[config.mk]
export PLATFORM = ihp-sg13g2
export DESIGN_NAME = sevenseg_scan_flat
export DESIGN_NICKNAME = d
export VERILOG_FILES = /design/src/rtl/sevenseg_scan_if.sv /design/src/rtl/sevenseg_scan.sv /design/src/flat_wrapper.sv
export SDC_FILE = /design/constraint.sdc
export NUM_CORES = 1
export LEC_CHECK = 0
export ABC_AREA = 0
export CORE_MARGIN = 20
export CORE_UTILIZATION = 61
export DETAILED_ROUTE_END_ITERATION = 6
export DONT_BUFFER_PORTS = 1
export PLACE_DENSITY = 0.78
export SLEW_MARGIN = 20
export SYNTH_ARGS = -nofsm -noshare
export SYNTH_HDL_FRONTEND = slang
export SYNTH_SLANG_ARGS = --single-unit
[constraint.sdc]
create_clock -name clk -period 1.6 [get_ports clk]
set_clock_uncertainty 0.1 [all_clocks]
set_input_delay 0.32 -clock clk [delete_from_list [all_inputs] [get_ports clk]]
set_output_delay 0.32 -clock clk [all_outputs]
set_load 0.03 [all_outputs]
[src/rtl/sevenseg_scan_if.sv]
// rtl/sevenseg_scan_if.sv - display data inputs and multiplexed pin outputs of the 4-digit scanner
interface sevenseg_scan_if;
  logic [15:0] disp_data;
  logic [3:0]  dp_mask;
  logic [3:0]  blank_mask;
  logic [7:0]  bright;
  logic [6:0]  seg;
  logic        dp;
  logic [3:0]  an;
  logic        frame;

  modport master (
    output disp_data, dp_mask, blank_mask, bright,
    input  seg, dp, an, frame
  );

  modport slave (
    input  disp_data, dp_mask, blank_mask, bright,
    output seg, dp, an, frame
  );
endinterface

[src/rtl/sevenseg_scan.sv]
// rtl/sevenseg_scan.sv - 4-digit multiplexed 7-segment scanner with PWM dimming; SEVENSEG_LZB_EN enables leading-zero blanking
module sevenseg_scan #(
  parameter int SCAN_DIV = 25000
) (
  input  logic          clk,
  input  logic          rst_n,
  sevenseg_scan_if.slave bus
);

  localparam logic [15:0] PRESC_MAX = 16'(SCAN_DIV - 1);

  logic [15:0] presc;
  logic [1:0]  idx;
  logic [7:0]  pwm_cnt;
  logic [15:0] data_sh;
  logic [3:0]  dp_sh;
  logic [3:0]  blank_sh;
  logic [7:0]  bright_sh;
  logic        frame_q;
  logic [3:0]  an_q;
  logic [6:0]  seg_q;
  logic        dp_q;

  logic        slot_tick;
  logic        snap;
  logic [3:0]  digit;
  logic [6:0]  seg_dec;
  logic [3:0]  sup;
  logic        dark;
  logic        pwm_on;

  assign slot_tick = (presc == PRESC_MAX);
  assign snap      = slot_tick && (idx == 2'd3);

  // Slot prescaler and digit index: one digit slot every SCAN_DIV clocks
  always_ff @(posedge clk or negedge rst_n) begin
    if (!rst_n) begin
      presc <= '0;
      idx   <= '0;
    end else if (slot_tick) begin
      presc <= '0;
      idx   <= idx + 2'd1;
    end else begin
      presc <= presc + 16'd1;
    end
  end

  // Free-running PWM phase counter, wraps 255 -> 0
  always_ff @(posedge clk or negedge rst_n) begin
    if (!rst_n) begin
      pwm_cnt <= '0;
    end else begin
      pwm_cnt <= pwm_cnt + 8'd1;
    end
  end

  // Snapshot inputs at the end of digit 3 so a whole frame shows one consistent value
  always_ff @(posedge clk or negedge rst_n) begin
    if (!rst_n) begin
      data_sh   <= '0;
      dp_sh     <= '0;
      blank_sh  <= '0;
      bright_sh <= '0;
      frame_q   <= 1'b0;
    end else begin
      frame_q <= snap;
      if (snap) begin
        data_sh   <= bus.disp_data;
        dp_sh     <= bus.dp_mask;
        blank_sh  <= bus.blank_mask;
        bright_sh <= bus.bright;
      end
    end
  end

  // Select the nibble of the digit currently being scanned
  always_comb begin
    digit = 4'h0;
    case (idx)
      2'd0: digit = data_sh[3:0];
      2'd1: digit = data_sh[7:4];
      2'd2: digit = data_sh[11:8];
      2'd3: digit = data_sh[15:12];
      default: digit = 4'h0;
    endcase
  end

  // Hex to active-low {g,f,e,d,c,b,a}
  always_comb begin
    seg_dec = 7'h7F;
    case (digit)
      4'h0: seg_dec = 7'b1000000;
      4'h1: seg_dec = 7'b1111001;
      4'h2: seg_dec = 7'b0100100;
      4'h3: seg_dec = 7'b0110000;
      4'h4: seg_dec = 7'b0011001;
      4'h5: seg_dec = 7'b0010010;
      4'h6: seg_dec = 7'b0000010;
      4'h7: seg_dec = 7'b1111000;
      4'h8: seg_dec = 7'b0000000;
      4'h9: seg_dec = 7'b0010000;
      4'hA: seg_dec = 7'b0001000;
      4'hB: seg_dec = 7'b0000011;
      4'hC: seg_dec = 7'b1000110;
      4'hD: seg_dec = 7'b0100001;
      4'hE: seg_dec = 7'b0000110;
      4'hF: seg_dec = 7'b0001110;
      default: seg_dec = 7'h7F;
    endcase
  end

  // Leading-zero suppression chain; a lit decimal point stops suppression at that digit
  always_comb begin
    sup = 4'b0000;
`ifdef SEVENSEG_LZB_EN
    sup[3] = (data_sh[15:12] == 4'h0) && !dp_sh[3];
    sup[2] = sup[3] && (data_sh[11:8] == 4'h0) && !dp_sh[2];
    sup[1] = sup[2] && (data_sh[7:4] == 4'h0) && !dp_sh[1];
`endif
  end

  assign dark   = blank_sh[idx] | sup[idx];
  assign pwm_on = (bright_sh == 8'hFF) || (pwm_cnt < bright_sh);

  // Registered pin drivers; segments keep the digit pattern while PWM holds the anode off
  always_ff @(posedge clk or negedge rst_n) begin
    if (!rst_n) begin
      an_q  <= 4'hF;
      seg_q <= 7'h7F;
      dp_q  <= 1'b1;
    end else begin
      an_q  <= (pwm_on && !dark) ? ~(4'b0001 << idx) : 4'hF;
      seg_q <= dark ? 7'h7F : seg_dec;
      dp_q  <= dark ? 1'b1 : ~dp_sh[idx];
    end
  end

  assign bus.an    = an_q;
  assign bus.seg   = seg_q;
  assign bus.dp    = dp_q;
  assign bus.frame = frame_q;

endmodule

[src/flat_wrapper.sv]
// flat-port wrapper written by rule: the top's interface ports become plain ports
module sevenseg_scan_flat 
#(
  parameter int SCAN_DIV = 25000
)
  (clk, rst_n, bus_disp_data, bus_dp_mask, bus_blank_mask, bus_bright, bus_seg, bus_dp, bus_an, bus_frame);
  sevenseg_scan_if bus_i ();
  input  logic clk;
  input  logic rst_n;
  input wire logic [$bits(bus_i.disp_data)-1:0] bus_disp_data;
  input wire logic [$bits(bus_i.dp_mask)-1:0] bus_dp_mask;
  input wire logic [$bits(bus_i.blank_mask)-1:0] bus_blank_mask;
  input wire logic [$bits(bus_i.bright)-1:0] bus_bright;
  output wire logic [$bits(bus_i.seg)-1:0] bus_seg;
  output wire logic [$bits(bus_i.dp)-1:0] bus_dp;
  output wire logic [$bits(bus_i.an)-1:0] bus_an;
  output wire logic [$bits(bus_i.frame)-1:0] bus_frame;
  assign bus_i.disp_data = bus_disp_data;
  assign bus_i.dp_mask = bus_dp_mask;
  assign bus_i.blank_mask = bus_blank_mask;
  assign bus_i.bright = bus_bright;
  assign bus_seg = bus_i.seg;
  assign bus_dp = bus_i.dp;
  assign bus_an = bus_i.an;
  assign bus_frame = bus_i.frame;
  sevenseg_scan #(.SCAN_DIV(SCAN_DIV)) u_core (.clk(clk), .rst_n(rst_n), .bus(bus_i));
endmodule
Yosys cells after proc, flatten, opt, wreduce, memory -nomap -nowiden --
Memory sizes are Yosys's and may differ from the RTL's. Cells that the tools add are included.
Word-level totals: memories 1, output and inout bits 13, register bits 71, bits of input ports 34, memory bits (read-only) 112, logic and storage cells 42
Cells by class: muxes and demuxes 11, shifts and indexed selects 1, eq/ne operators 5, magnitude comparators 2, reductions and logical operators 5, bitwise operators 3, add/sub/neg operators 3
Memories:
- (name not given) | depth 16, width 7, read ports 1, clocked after Yosys merged registers in 0, write ports 0, line sevenseg_scan.sv:91 | case (digit)
Operators by type and width (number):
- 16-bit by 1-bit adder with 16-bit output (second input constant) | 1
- 16-bit by 15-bit == test with 1-bit output (second input constant) | 1
- 16-bit two-way mux | 1
- 4-bit case mux with 4 select lines | 1
- 8-bit by 1-bit adder with 8-bit output (second input constant) | 1
- 8-bit == test (second input constant) | 1
- 8-bit less-than comparator | 1
- 7-bit two-way mux | 1
- 1-bit binary-select mux with 2-bit select | 3
- 2-bit == test (second input constant) | 2
- 1-bit two-way mux | 4
- 4-bit two-way mux | 1
- 4-bit inverter | 1
- 1-bit by 2-bit left shift with 4-bit output (first input constant) | 1
- 2-bit by 3-bit less-than comparator with 1-bit output (second input constant) | 1
- 2-bit by 1-bit adder with 2-bit output (second input constant) | 1
- 2-bit by 1-bit == test with 1-bit output (second input constant) | 1
- 1-bit logical AND | 2
- 2-bit zero test | 1
- 1-bit zero test | 1
- 1-bit logical OR | 1
- 1-bit inverter | 1
- 1-bit bitwise OR | 1

Longest topological paths before layout --
Gate-level depths: netlist (run 1).
word-level depth 6, mapped depth 8, mapped depth without buffers 5

Worst setup path after synthesis (run 1) --
OpenSTA, ideal clock, no wires.
path type register to register, from register u_core.presc[0], to register u_core.bright_sh[0], required time 1.378 ns, cell stages (with the launch flop) 9, period minus slack after synthesis 1.358 ns, path slack 0.242 ns, data arrival time 1.137 ns, setup time 0.122 ns, path through dfrbpq_1 -> nand3_1 -> nor4_2 -> and3_1 -> buf_8 -> nor2b_2 -> buf_8 -> buf_16 -> mux2_1
Between the ends: longest elaborated chain between the ends 2
Ends and longest elaborated chain:
- from (decl) | line sevenseg_scan.sv:12 | logic [15:0] presc;
- from (signal assigned) | line sevenseg_scan.sv:44 | presc <= presc + 16'd1;
- 16-bit by 15-bit == test with 1-bit output | line sevenseg_scan.sv:32 | assign slot_tick = (presc == PRESC_MAX);
- 1-bit logical AND | line sevenseg_scan.sv:33 | assign snap = slot_tick && (idx == 2'd3);
- to (signal assigned) | line sevenseg_scan.sv:71 | bright_sh <= bus.bright;
- to (decl) | line sevenseg_scan.sv:18 | logic [7:0] bright_sh;
No other way between the ends. A chain may end at the register's enable or synchronous reset.

Final worst setup path (run 1) --
from register u_core.presc[0], to register u_core.data_sh[3]
Between the ends: longest elaborated chain between the ends 2
Ends and longest elaborated chain:
- 16-bit by 15-bit == test with 1-bit output | line sevenseg_scan.sv:32
- 1-bit logical AND | line sevenseg_scan.sv:33
- to (signal assigned) | line sevenseg_scan.sv:68 | data_sh <= bus.disp_data;
- to (decl) | line sevenseg_scan.sv:15 | logic [15:0] data_sh;
No other way between the ends.

==> out/metrics.csv, run 1 <==
metric,value,unit
number of global-route vias before repair,1954,
hold slack,-0.00636,ns
register area share after synthesis,0.583,
Final Power,3640,uW
FF-to-FF path depth,7,
"reg-to-reg slack, setup",0.10,ns
Tot GR Track Use,0.0598,
dpl ws,0.121,ns
final instance area,6640,sq um
Power Density,548,nW/um^2
post-synth cell types,31,
CP max FO,8,
startpoint type of the worst setup path,flip-flop,
drt total wl,8.58,mm
CP peak stage delay,0.22,ns
Routed Antenna Nets,0,
Simple-Gate Fraction of Synth Area,0.110,
failing checks,"negative hold slack, max-fanout violations",
post-DP HPWL,5.84,mm
GPL Wtd Cong,0.508,
fraction of layout cells with a size suffix above 1,0.0886,
filler instances,377,
mapped cell area,5970,sq um
H-tree levels,4,
Final Hold Viols,3,
num ports,47,
WL Metal2,4.76,mm
Vias,1961,
Syn Area/Cell,22.6,sq um
Port Buffers,0,
post-layout util,0.714,
tap cells,0,
worst r2r src,u_core.presc[0],
CTS tree,done,
first-pass GRT wire length,12.8,mm
grt ovf,0,
Initial Utilization,0.642,
# resized after CTS,0,
syn nets,298,
DR WL/cell,27.2,um
Die ar.,19300,sq um
"commonest non-fill, non-tap cells in the layout","71 x dfrbpq_1, 36 x inv_1, 31 x mux2_1, 20 x dlygate4sd3_1, 18 x xnor2_1",
"most common cell after layout, fill and taps aside",dfrbpq_1,
clock input transition at the sequential cells of the worst setup and hold paths,0.03,ns
crit-path cells,"nand3_1, nor4_2, and3_1, nor2b_2, buf_8, buf_2, mux2_2",
Max Root-Sink Buffers,2,
FMAX,0.667,GHz
"Cell Area, Placed",5870,sq um
Root Buffer,buf_4,
Tmin final,1.50,ns
setup violators final,0,
Slew @ Worst Pin,0.259,ns
Vias/cell,6.21,
combinational family with the most area after synthesis,multiplexers,
Post-CTS Setup Repair Bufs,0,
Synth Instances,264,
MaxCap Viol Count,0,
total inserted antenna cells,0,
Worst setup EP type,flip-flop,
complex-gate fraction of the synthesized area,0.0358,
largest vdd supply drop,6.33,mV
outcome,"finished, violations left",
Metal3 wire len,3.75,mm
Leak,0.215,uW
post-route worst setup slack,0.101,ns
antenna violations before repair,0,
Slew Limit Fails,0,
Clock Sinks,71,
Synth Register Bits,71,
P&R area growth vs syn,11.1,%
Yosys warnings,1,
largest net degree at the start of global routing,72,
post-synthesis mux area share,0.143,
Critical-path top delay cell,dfrbpq_1,
Initial DRT Pass Iterations,4,
Nets,343,
Post-route DRC,0,
Metal4 WL,72,um
Worst EP arrival,1.61,ns
iteration-0 DRC count of the detailed router,121,
cts bufs inserted,17,
Die W,139,um
max-fanout violation count,1,
Core Region,9300,sq um
Tightest Hold Check Type,input port to async pin,
Reg-to-Reg End,u_core.data_sh[3],
Setup CP Type,flip-flop to flip-flop,
post-synthesis xor/xnor area fraction,0.0632,
num rows,25,
Max transition margin,0.897,
die height,139,um
Critical Path RT,1.71,ns
"Clk Latency, worst-skew pair",0.33,ns
final critical-path share of the clock period,0.937,
# hold bufs at CTS,0,
layout make-up:
type	count	area (sq um)	area share
Clock buffer	17	392	0.0591
Multi-Input combinational cell	156	2100	0.317
Timing Repair Buffer	36	468	0.0705
Inverter	27	147	0.0221
Clock inverter	9	49.0	0.00738
Sequential cell	71	3480	0.524
synth_stat cells:
cell type	number	area [sq um]
xor2_1	8	116
nor4_2	1	21.8
nor4_1	2	21.8
nand3_1	8	72.6
mux2_1	31	562
and4_1	2	29.0
o21ai_1	5	45.4
mux2_2	3	59.9
buf_2	1	9.07
xnor2_1	18	261
and3_1	4	50.8
buf_8	3	70.8
nand4_1	4	43.5
a21oi_1	2	18.1
nor2_1	17	123
buf_16	3	136
a22oi_1	1	10.8
a221oi_1	7	102
nand2b_1	7	63.5
dfrbpq_1	71	3480
inv_1	27	147
and2_1	3	27.2
nand2_1	11	79.8
nor2b_2	1	12.7
nand3b_1	1	12.7
buf_4	1	14.5
nor2b_1	5	45.4
a21o_1	3	38.1
mux4_1	6	229
buf_1	2	14.5
nor3_1	6	54.4
layer usage:
metal   share of wire  vias to the layer above  track usage
Metal5              0                        -            0
Metal1              -                     1059            -
Metal2           0.55                      884        0.143
Metal4         0.0084                        0            0
Metal3           0.44                       18        0.101
per-stage QoR:
stage          instances  TNS (ns)
2_1_floorplan        264         0
3_3_place_gp         270         0
3_5_place_dp         270         0
4_1_cts              296         0
5_1_grt              316  -0.00720
6_report             316         0
report_power, final:
part	internal [uW]	switching, uW
sequential	2360	0
clock	769	478
combinational	26.2	4.54
total	3150	483
critical path, delay by kind of cell (launching register included):
kind / cells / cell delay, ns
and+or+nand+nor: 4 / 0.63
buffers and inverters: 2 / 0.24
DFF: 1 / 0.22
muxes: 1 / 0.20
flip-flops by register name (all words and copies together) (netlist names), 2 cells and up:
signal and count:
u_core.bus.seg 7, u_core.blank_sh 4, u_core.bright_sh 8, u_core.pwm_cnt 8
u_core.data_sh 16, u_core.bus.an 4, u_core.idx 2, u_core.dp_sh 4
u_core.presc 16
worst max path at each step:
stage,start,to,cells past startpoint
global route,u_core.presc[0],u_core.bright_sh[1],7
global placement,u_core.idx[0],u_core.bus.seg[3],6
finish,u_core.presc[0],u_core.data_sh[3],7
CTS,u_core.presc[0],u_core.data_sh[3],7
detailed placement,u_core.presc[0],u_core.data_sh[3],7
floorplan,u_core.presc[0],u_core.bright_sh[0],8
cells by family after synthesis:
| kind of cell | Yosys count |
|---|---|
| xor+xnor | 26 |
| simple gates | 72 |
| mux | 40 |
| compound gates | 18 |
| flops | 71 |
| buf+inv | 37 |
No activity file was read; power rests on OpenSTA's default activity.
==> run 2, diff against run 1 <==
--- a/config.mk
+++ b/config.mk
@@ -5,7 +5,7 @@
 export SDC_FILE = /design/constraint.sdc
 export NUM_CORES = 1
 export LEC_CHECK = 0
-export ABC_AREA = 0
+export ABC_AREA = 1
 export CORE_MARGIN = 20
 export CORE_UTILIZATION = 61
 export DETAILED_ROUTE_END_ITERATION = 6
==> run 2 against run 1 <==
Net effect:
- the run still ends with negative hold slack, max-fanout violations unresolved
- cell area rose by 1.7%
- die area down 2.5%
- via count up 15%
- global-route usage is 0.45 points higher
- setup slack improved by 0.032 ns
- clock power hardly changed
- critical path type unchanged
- sequential share of layout area down 0.86 points
- critical path depth up 4
- final cell count is 22% higher
- sequential power about the same
==> out/metrics.csv, run 2 <==
metric,value,unit,change
failing checks,"negative hold slack, max-fanout violations",,unchanged
Tot GR Track Use,0.0642,,was 0.0598
Initial Utilization,0.629,,was 0.642
Slew Limit Fails,0,,unchanged
max-fanout violation count,3,,was 1
Slew @ Worst Pin,0.524,ns,was 0.259 ns
Synth Register Bits,71,,unchanged
setup violators final,0,,unchanged
outcome,"finished, violations left",,unchanged
die height,137,um,was 139 um
clock input transition at the sequential cells of the worst setup and hold paths,0.03,ns,about the same
Leak,0.199,uW,was 0.215 uW
post-DP HPWL,6.10,mm,was 5.84 mm
"most common cell after layout, fill and taps aside",dfrbpq_1,,unchanged
antenna violations before repair,0,,unchanged
worst r2r src,u_core.idx[0],,was u_core.presc[0]
Vias,2247,,was 1961
largest net degree at the start of global routing,72,,unchanged
Initial DRT Pass Iterations,4,,unchanged
final critical-path share of the clock period,0.916,,was 0.937
Setup crit end,u_core.bus.seg[0],,was u_core.data_sh[3]
filler instances,377,,unchanged
share of the synthesized area in the top cell type,0.603,,was 0.583
Die ar.,18800,sq um,was 19300 sq um
FF-to-FF path depth,11,,was 7
Core Region,9160,sq um,was 9300 sq um
Finished Layout Cells,385,,was 316
Synth area leader,dfrbpq_1,,unchanged
Post-CTS Setup Repair Bufs,0,,unchanged
grt ovf,0,,unchanged
mapped cell area,5760,sq um,was 5970 sq um
Nets,412,,was 343
largest vdd supply drop,5.56,mV,was 6.33 mV
Yosys warnings,1,,unchanged
cts bufs inserted,17,,unchanged
num ports,47,,unchanged
Metal3 wire len,3.74,mm,was 3.75 mm
post-synth cell types,23,,was 31
GPL Wtd Cong,0.497,,was 0.508
hold slack,-0.00488,ns,was -0.00636 ns
Root Buffer,buf_4,,unchanged
main area contributors after synthesis,"dfrbpq_1 60%, mux2_1 6.9%, inv_1 5.4%",,"was dfrbpq_1 58%, mux2_1 9.4%, xnor2_1 4.4%"
Post-route DRC,0,,unchanged
WL Metal2,5.14,mm,was 4.76 mm
startpoint type of the worst setup path,flip-flop,,unchanged
top-count cell post-synth,dfrbpq_1,,unchanged
Vias/cell,5.84,,was 6.21
Post-synth top cells,"71 x dfrbpq_1, 57 x inv_1, 39 x nand2_1, 26 x nor2_1, 26 x o21ai_1",,"was 71 x dfrbpq_1, 31 x mux2_1, 27 x inv_1, 18 x xnor2_1, 17 x nor2_1"
CP most frequent cell,inv_1,,
Tmin final,1.47,ns,was 1.50 ns
Max Root-Sink Buffers,2,,unchanged
tap cells,0,,unchanged
syn nets,356,,was 298
first-pass GRT wire length,13.6,mm,was 12.8 mm
num rows,25,,unchanged
fraction of layout cells with a size suffix above 1,0.0727,,was 0.0886
CP peak stage delay,0.22,ns,about the same
Metal4 WL,199,um,was 72 um
MaxCap Viol Count,0,,unchanged
"Clk Latency, worst-skew pair",0.33,ns,about the same
Port Buffers,0,,unchanged
DP Cell Count,332,,was 270
"commonest non-fill, non-tap cells in the layout","71 x dfrbpq_1, 66 x inv_1, 39 x nand2_1, 27 x dlygate4sd3_1",,"was 71 x dfrbpq_1, 36 x inv_1, 31 x mux2_1, 20 x dlygate4sd3_1, 18 x xnor2_1"
Critical Path RT,1.72,ns,was 1.71 ns
Power Density,538,nW/um^2,was 548 nW/um^2
FMAX,0.682,GHz,was 0.667 GHz
Setup CP Type,flip-flop to flip-flop,,unchanged
Worst EP arrival,1.58,ns,was 1.61 ns
Max transition margin,0.791,,was 0.897
Synth Instances,322,,was 264
CP max FO,7,,was 8
CTS tree,done,,unchanged
post-layout util,0.736,,was 0.714
crit path from,u_core.idx[0],,was u_core.presc[0]
"reg-to-reg slack, setup",0.13,ns,was 0.10 ns
drt total wl,9.09,mm,was 8.58 mm
H-tree levels,4,,unchanged
P&R area growth vs syn,17.0,%,was 11.1%
iteration-0 DRC count of the detailed router,140,,was 121
Die W,137,um,was 139 um
Clock Sinks,71,,unchanged
DR WL/cell,23.6,um,was 27.2 um
Post-synth top flop,dfrbpq_1,,unchanged
Final Hold Viols,29,,was 3
total inserted antenna cells,0,,unchanged
uppermost layer routed,Metal4,,unchanged
crit-path cells,"inv_1, nand2_1, inv_1, a22oi_1, nand3_1, inv_1, nor2_1, inv_1, nor2b_1, nor2_1, and2_1",,"was nand3_1, nor4_2, and3_1, nor2b_2, buf_8, buf_2, mux2_2"
Worst setup EP type,flip-flop,,unchanged
Top Registers,"u_core.data_sh x16, u_core.presc x16",,unchanged
number of global-route vias before repair,2270,,was 1954
Tightest Hold Check Type,input port to async pin,,unchanged
Syn Area/Cell,17.9,sq um,was 22.6 sq um
Critical-path top delay cell,dfrbpq_1,,unchanged
Reg-to-Reg End,u_core.bus.seg[0],,was u_core.data_sh[3]
register area share after synthesis,0.603,,was 0.583
Routed Antenna Nets,0,,unchanged
## run 2: logic make-up after synthesis
group,count (synthesis),share of synthesized area
muxes,22,0.0693
AOI/OAI and AO/OA,46,0.0777
buffers and inverters,62,0.0611
and+or+nand+nor,108,0.156
xor gates and xnor gates,13,0.0327
DFF,71,0.603
## run 2: critical path: cells and delay by family (launching register included)
kind | cells | cell delay (ns)
buf+inv | 4 | 0.34
simple gates | 6 | 0.59
compound gates | 1 | 0.10
flops | 1 | 0.22
## run 2: report_power, final
group / total, uW / internal, uW / switching (uW)
logic: 51.8 / 35.5 / 16.3
clock network: 1230 / 769 / 465
registers: 2340 / 2340 / 0
total: 3630 / 3150 / 481
## run 2: per-stage QoR
step	setup WS, ns	instance area, sq um	hold slack (ns)	setup TNS [ns]	total power [uW]
after global routing	-0.00611	6750	0.00145	-0.00614	3720
after detailed placement	0.146	5860	0.173	0	2370
after global placement	0.190	5860	0.168	0	2370
after floorplan	0.123	5760	0.157	0	2370
after CTS	0.145	6470	0.00362	0	3600
final	0.134	6750	-0.00488	0	3630
## run 2: cell type report
| class | instances | area [sq um] | area share |
|---|---|---|---|
| clock inverters | 9 | 49.0 | 0.00726 |
| flip-flops and latches | 71 | 3480 | 0.516 |
| inverters | 57 | 310 | 0.0460 |
| repair buffers | 42 | 582 | 0.0863 |
| multi-input cells | 189 | 1930 | 0.287 |
| clock buffers | 17 | 392 | 0.0581 |
## run 2: worst min path at each step
| stage | depth (start not counted) | to | startpoint |
|---|---|---|---|
| after global routing | 0 | u_core.data_sh[5] | rst_n |
| after floorplan | 1 | u_core.pwm_cnt[0] | u_core.pwm_cnt[0] |
| after global placement | 1 | u_core.presc[0] | u_core.presc[0] |
| after detailed placement | 1 | u_core.presc[0] | u_core.presc[0] |
| final | 0 | u_core.data_sh[9] | rst_n |
| after CTS | 1 | u_core.bright_sh[2] | bus_bright[2] |
## run 2: metal layers
metal,track usage,up-vias
Metal2,0.162,987
Metal4,0,0
Metal5,0,-
Metal1,-,1217
Metal3,0.103,43
## run 2: repair_timing
item | CTS | global route
endpoints found under the setup margin | 0 | 2
endpoints found under the hold margin | 10 | 35
hold buffers | 10 | 17
gates resized for setup | 0 | 1
==> run 3, diff against run 2 <==
--- a/config.mk
+++ b/config.mk
@@ -6,11 +6,13 @@
 export NUM_CORES = 1
 export LEC_CHECK = 0
 export ABC_AREA = 1
+export CAP_MARGIN = 10
 export CORE_MARGIN = 20
 export CORE_UTILIZATION = 61
 export DETAILED_ROUTE_END_ITERATION = 6
 export DONT_BUFFER_PORTS = 1
-export PLACE_DENSITY = 0.78
+export PLACE_DENSITY = 0.92
+export REMOVE_ABC_BUFFERS = 1
 export SLEW_MARGIN = 20
 export SYNTH_ARGS = -nofsm -noshare
 export SYNTH_HDL_FRONTEND = slang
==> run 3 against run 2 <==
Net effect:
- the flow still finishes with violations (negative hold slack, max-fanout violations)
- via count rose by 11%
- critical path depth fell by 2
- combinational power fell by 20%
- largest power group unchanged
- highest routed layer is now Metal5
==> out/metrics.csv, run 3 (synthesis results as in run 2) <==
metric,value,unit,change
tap cells,0,,unchanged
Critical-path top delay cell,dfrbpq_2,,was dfrbpq_1
Root Buffer,buf_4,,unchanged
Slew Limit Fails,0,,unchanged
outcome,"finished, violations left",,unchanged
Initial DRT Pass Iterations,4,,unchanged
Tightest Hold Check Type,input port to async pin,,unchanged
Nets,416,,was 412
grt ovf,0,,unchanged
largest net degree at the start of global routing,72,,unchanged
Max transition margin,0.880,,was 0.791
Post-route DRC,0,,unchanged
"commonest non-fill, non-tap cells in the layout","68 x dfrbpq_1, 65 x inv_1, 38 x nand2_1, 26 x o21ai_1, 26 x dlygate4sd3_1",,"was 71 x dfrbpq_1, 66 x inv_1, 39 x nand2_1, 27 x dlygate4sd3_1"
Worst EP arrival,1.69,ns,was 1.58 ns
Core Region,9160,sq um,unchanged
Tmin final,1.57,ns,was 1.47 ns
final critical-path share of the clock period,0.982,,was 0.916
"delay-heaviest family, CP",simple AND/OR/NAND/NOR gates,,unchanged
Die ar.,18800,sq um,unchanged
Slew @ Worst Pin,0.300,ns,was 0.524 ns
Vias,2500,,was 2247
Top Registers,"u_core.data_sh x16, u_core.presc x16",,unchanged
crit path from,u_core.presc[0],,was u_core.idx[0]
number of global-route vias before repair,2262,,was 2270
Clock Sinks,71,,unchanged
Metal3 wire len,4.21,mm,was 3.74 mm
DP Cell Count,329,,was 332
num rows,25,,unchanged
failing checks,"negative hold slack, max-fanout violations",,unchanged
Leak,0.204,uW,was 0.199 uW
Final Hold Viols,5,,was 29
Power Density,539,nW/um^2,was 538 nW/um^2
setup violators final,0,,unchanged
iteration-0 DRC count of the detailed router,213,,was 140
Max Root-Sink Buffers,2,,unchanged
Tot GR Track Use,0.0678,,was 0.0642
first-pass GRT wire length,14.2,mm,was 13.6 mm
Worst setup EP type,flip-flop,,unchanged
Reg-to-Reg End,u_core.presc[15],,was u_core.bus.seg[0]
Critical Path RT,1.72,ns,about the same
Vias/cell,6.43,,was 5.84
clock input transition at the sequential cells of the worst setup and hold paths,0.03,ns,about the same
CP Buf/Inv Count,0,,was 4
filler instances,339,,was 377
drt total wl,10.8,mm,was 9.09 mm
final instance area,6780,sq um,was 6750 sq um
"Clk Latency, worst-skew pair",0.34,ns,was 0.33 ns
fraction of layout cells with a size suffix above 1,0.0823,,was 0.0727
Finished Layout Cells,389,,was 385
Metal4 WL,590,um,was 199 um
antenna violations before repair,0,,unchanged
DR WL/cell,27.7,um,was 23.6 um
post-DP HPWL,6.30,mm,was 6.10 mm
MaxCap Viol Count,0,,unchanged
worst r2r src,u_core.presc[0],,was u_core.idx[0]
die height,137,um,unchanged
FMAX,0.636,GHz,was 0.682 GHz
Port Buffers,0,,unchanged
GPL Wtd Cong,0.510,,was 0.497
"Cell Area, Placed",5840,sq um,was 5860 sq um
Die W,137,um,unchanged
register area,3480,sq um,about the same
CTS tree,done,,unchanged
num ports,47,,unchanged
crit-path cells,"nand2_2, nor3_2, nand4_1, nor3_2, nand3_1, nor3_2, nand3_1, nand2_1, nand2_1",,"was inv_1, nand2_1, inv_1, a22oi_1, nand3_1, inv_1, nor2_1, inv_1, nor2b_1, nor2_1, and2_1"
CP max FO,4,,was 7
multi-input combinational cell area,1940,sq um,was 1930 sq um
CP most frequent cell,nor3_2,,was inv_1
CP peak stage delay,0.20,ns,was 0.22 ns
cts bufs inserted,17,,unchanged
H-tree levels,4,,unchanged
Routed Antenna Nets,0,,unchanged
"reg-to-reg slack, setup",0.03,ns,was 0.13 ns
largest vdd supply drop,6.79,mV,was 5.56 mV
startpoint type of the worst setup path,flip-flop,,unchanged
WL Metal2,5.99,mm,was 5.14 mm
total inserted antenna cells,0,,unchanged
max-fanout violation count,1,,was 3
FF-to-FF path depth,9,,was 11
"most common cell after layout, fill and taps aside",dfrbpq_1,,unchanged
hold slack,-0.00492,ns,was -0.00488 ns
Initial Utilization,0.629,,unchanged
Setup CP Type,flip-flop to flip-flop,,unchanged
P&R area growth vs syn,17.6,%,was 17.0%
==> run 3: cell count changes in the layout (fill, tap and decap cells not counted) <==
| cell | previous run | this run |
|---|---|---|
| dfrbpq_1 | 71 | 68 |
| nor2_1 | 26 | 25 |
| buf_1 | 8 | 15 |
| inv_2 | 0 | 1 |
| dfrbpq_2 | 0 | 3 |
| nand2_2 | 1 | 2 |
| nand2_1 | 39 | 38 |
| dlygate4sd3_1 | 27 | 26 |
| buf_2 | 5 | 3 |
| inv_1 | 66 | 65 |
| nor2_2 | 0 | 1 |
==> run 3: final cells by class <==
cell class                 instances  share of cell area
inverter                          57              0.0461
clock inverter                     9             0.00723
timing repair buffer              46              0.0884
sequential                        71               0.514
multi-input combinational        189               0.286
clock buffer                      17              0.0578
==> run 3: per-stage QoR <==
step | total power, uW | worst slack [ns] | utilization | TNS, ns
after CTS | 3600 | 0.0390 | 0.701 | 0
after global placement | 2370 | 0.146 | 0.637 | 0
after floorplan | 2370 | -0.834 | - | -26.70
after detailed placement | 2370 | 0.0645 | 0.637 | 0
after global routing | 3730 | -0.0744 | 0.740 | -0.717
final | 3650 | 0.0285 | 0.740 | 0
==> run 3: worst max-delay path by stage <==
stage / to / slack (ns) / cells past startpoint
floorplan: u_core.blank_sh[2] / -0.83 / 5
global route: u_core.bus.seg[3] / -0.07 / 10
finish: u_core.presc[15] / 0.03 / 9
global placement: u_core.presc[14] / 0.15 / 9
detailed placement: u_core.presc[14] / 0.06 / 9
CTS: u_core.presc[14] / 0.04 / 9
==> run 3: power by group <==
part | internal, uW | switching (uW)
combinational | 34.1 | 7.32
clock | 770 | 494
sequential | 2340 | 0
total | 3150 | 501
==> run 3: layer usage <==
layer | track usage | up-vias | part of all wire
Metal1 | - | 1229 | -
Metal2 | 0.177 | 1151 | 0.56
Metal3 | 0.104 | 118 | 0.39
Metal4 | 0 | 2 | 0.055
Metal5 | 0 | - | 0.000093
==> run 3: timing repair <==
item                       4_1_cts  5_1_grt
hold buffers                     9       17
gates resized for setup          0        6
setup endpoints to repair        0        6
setup buffers                    0        8
hold endpoints to repair         9       17
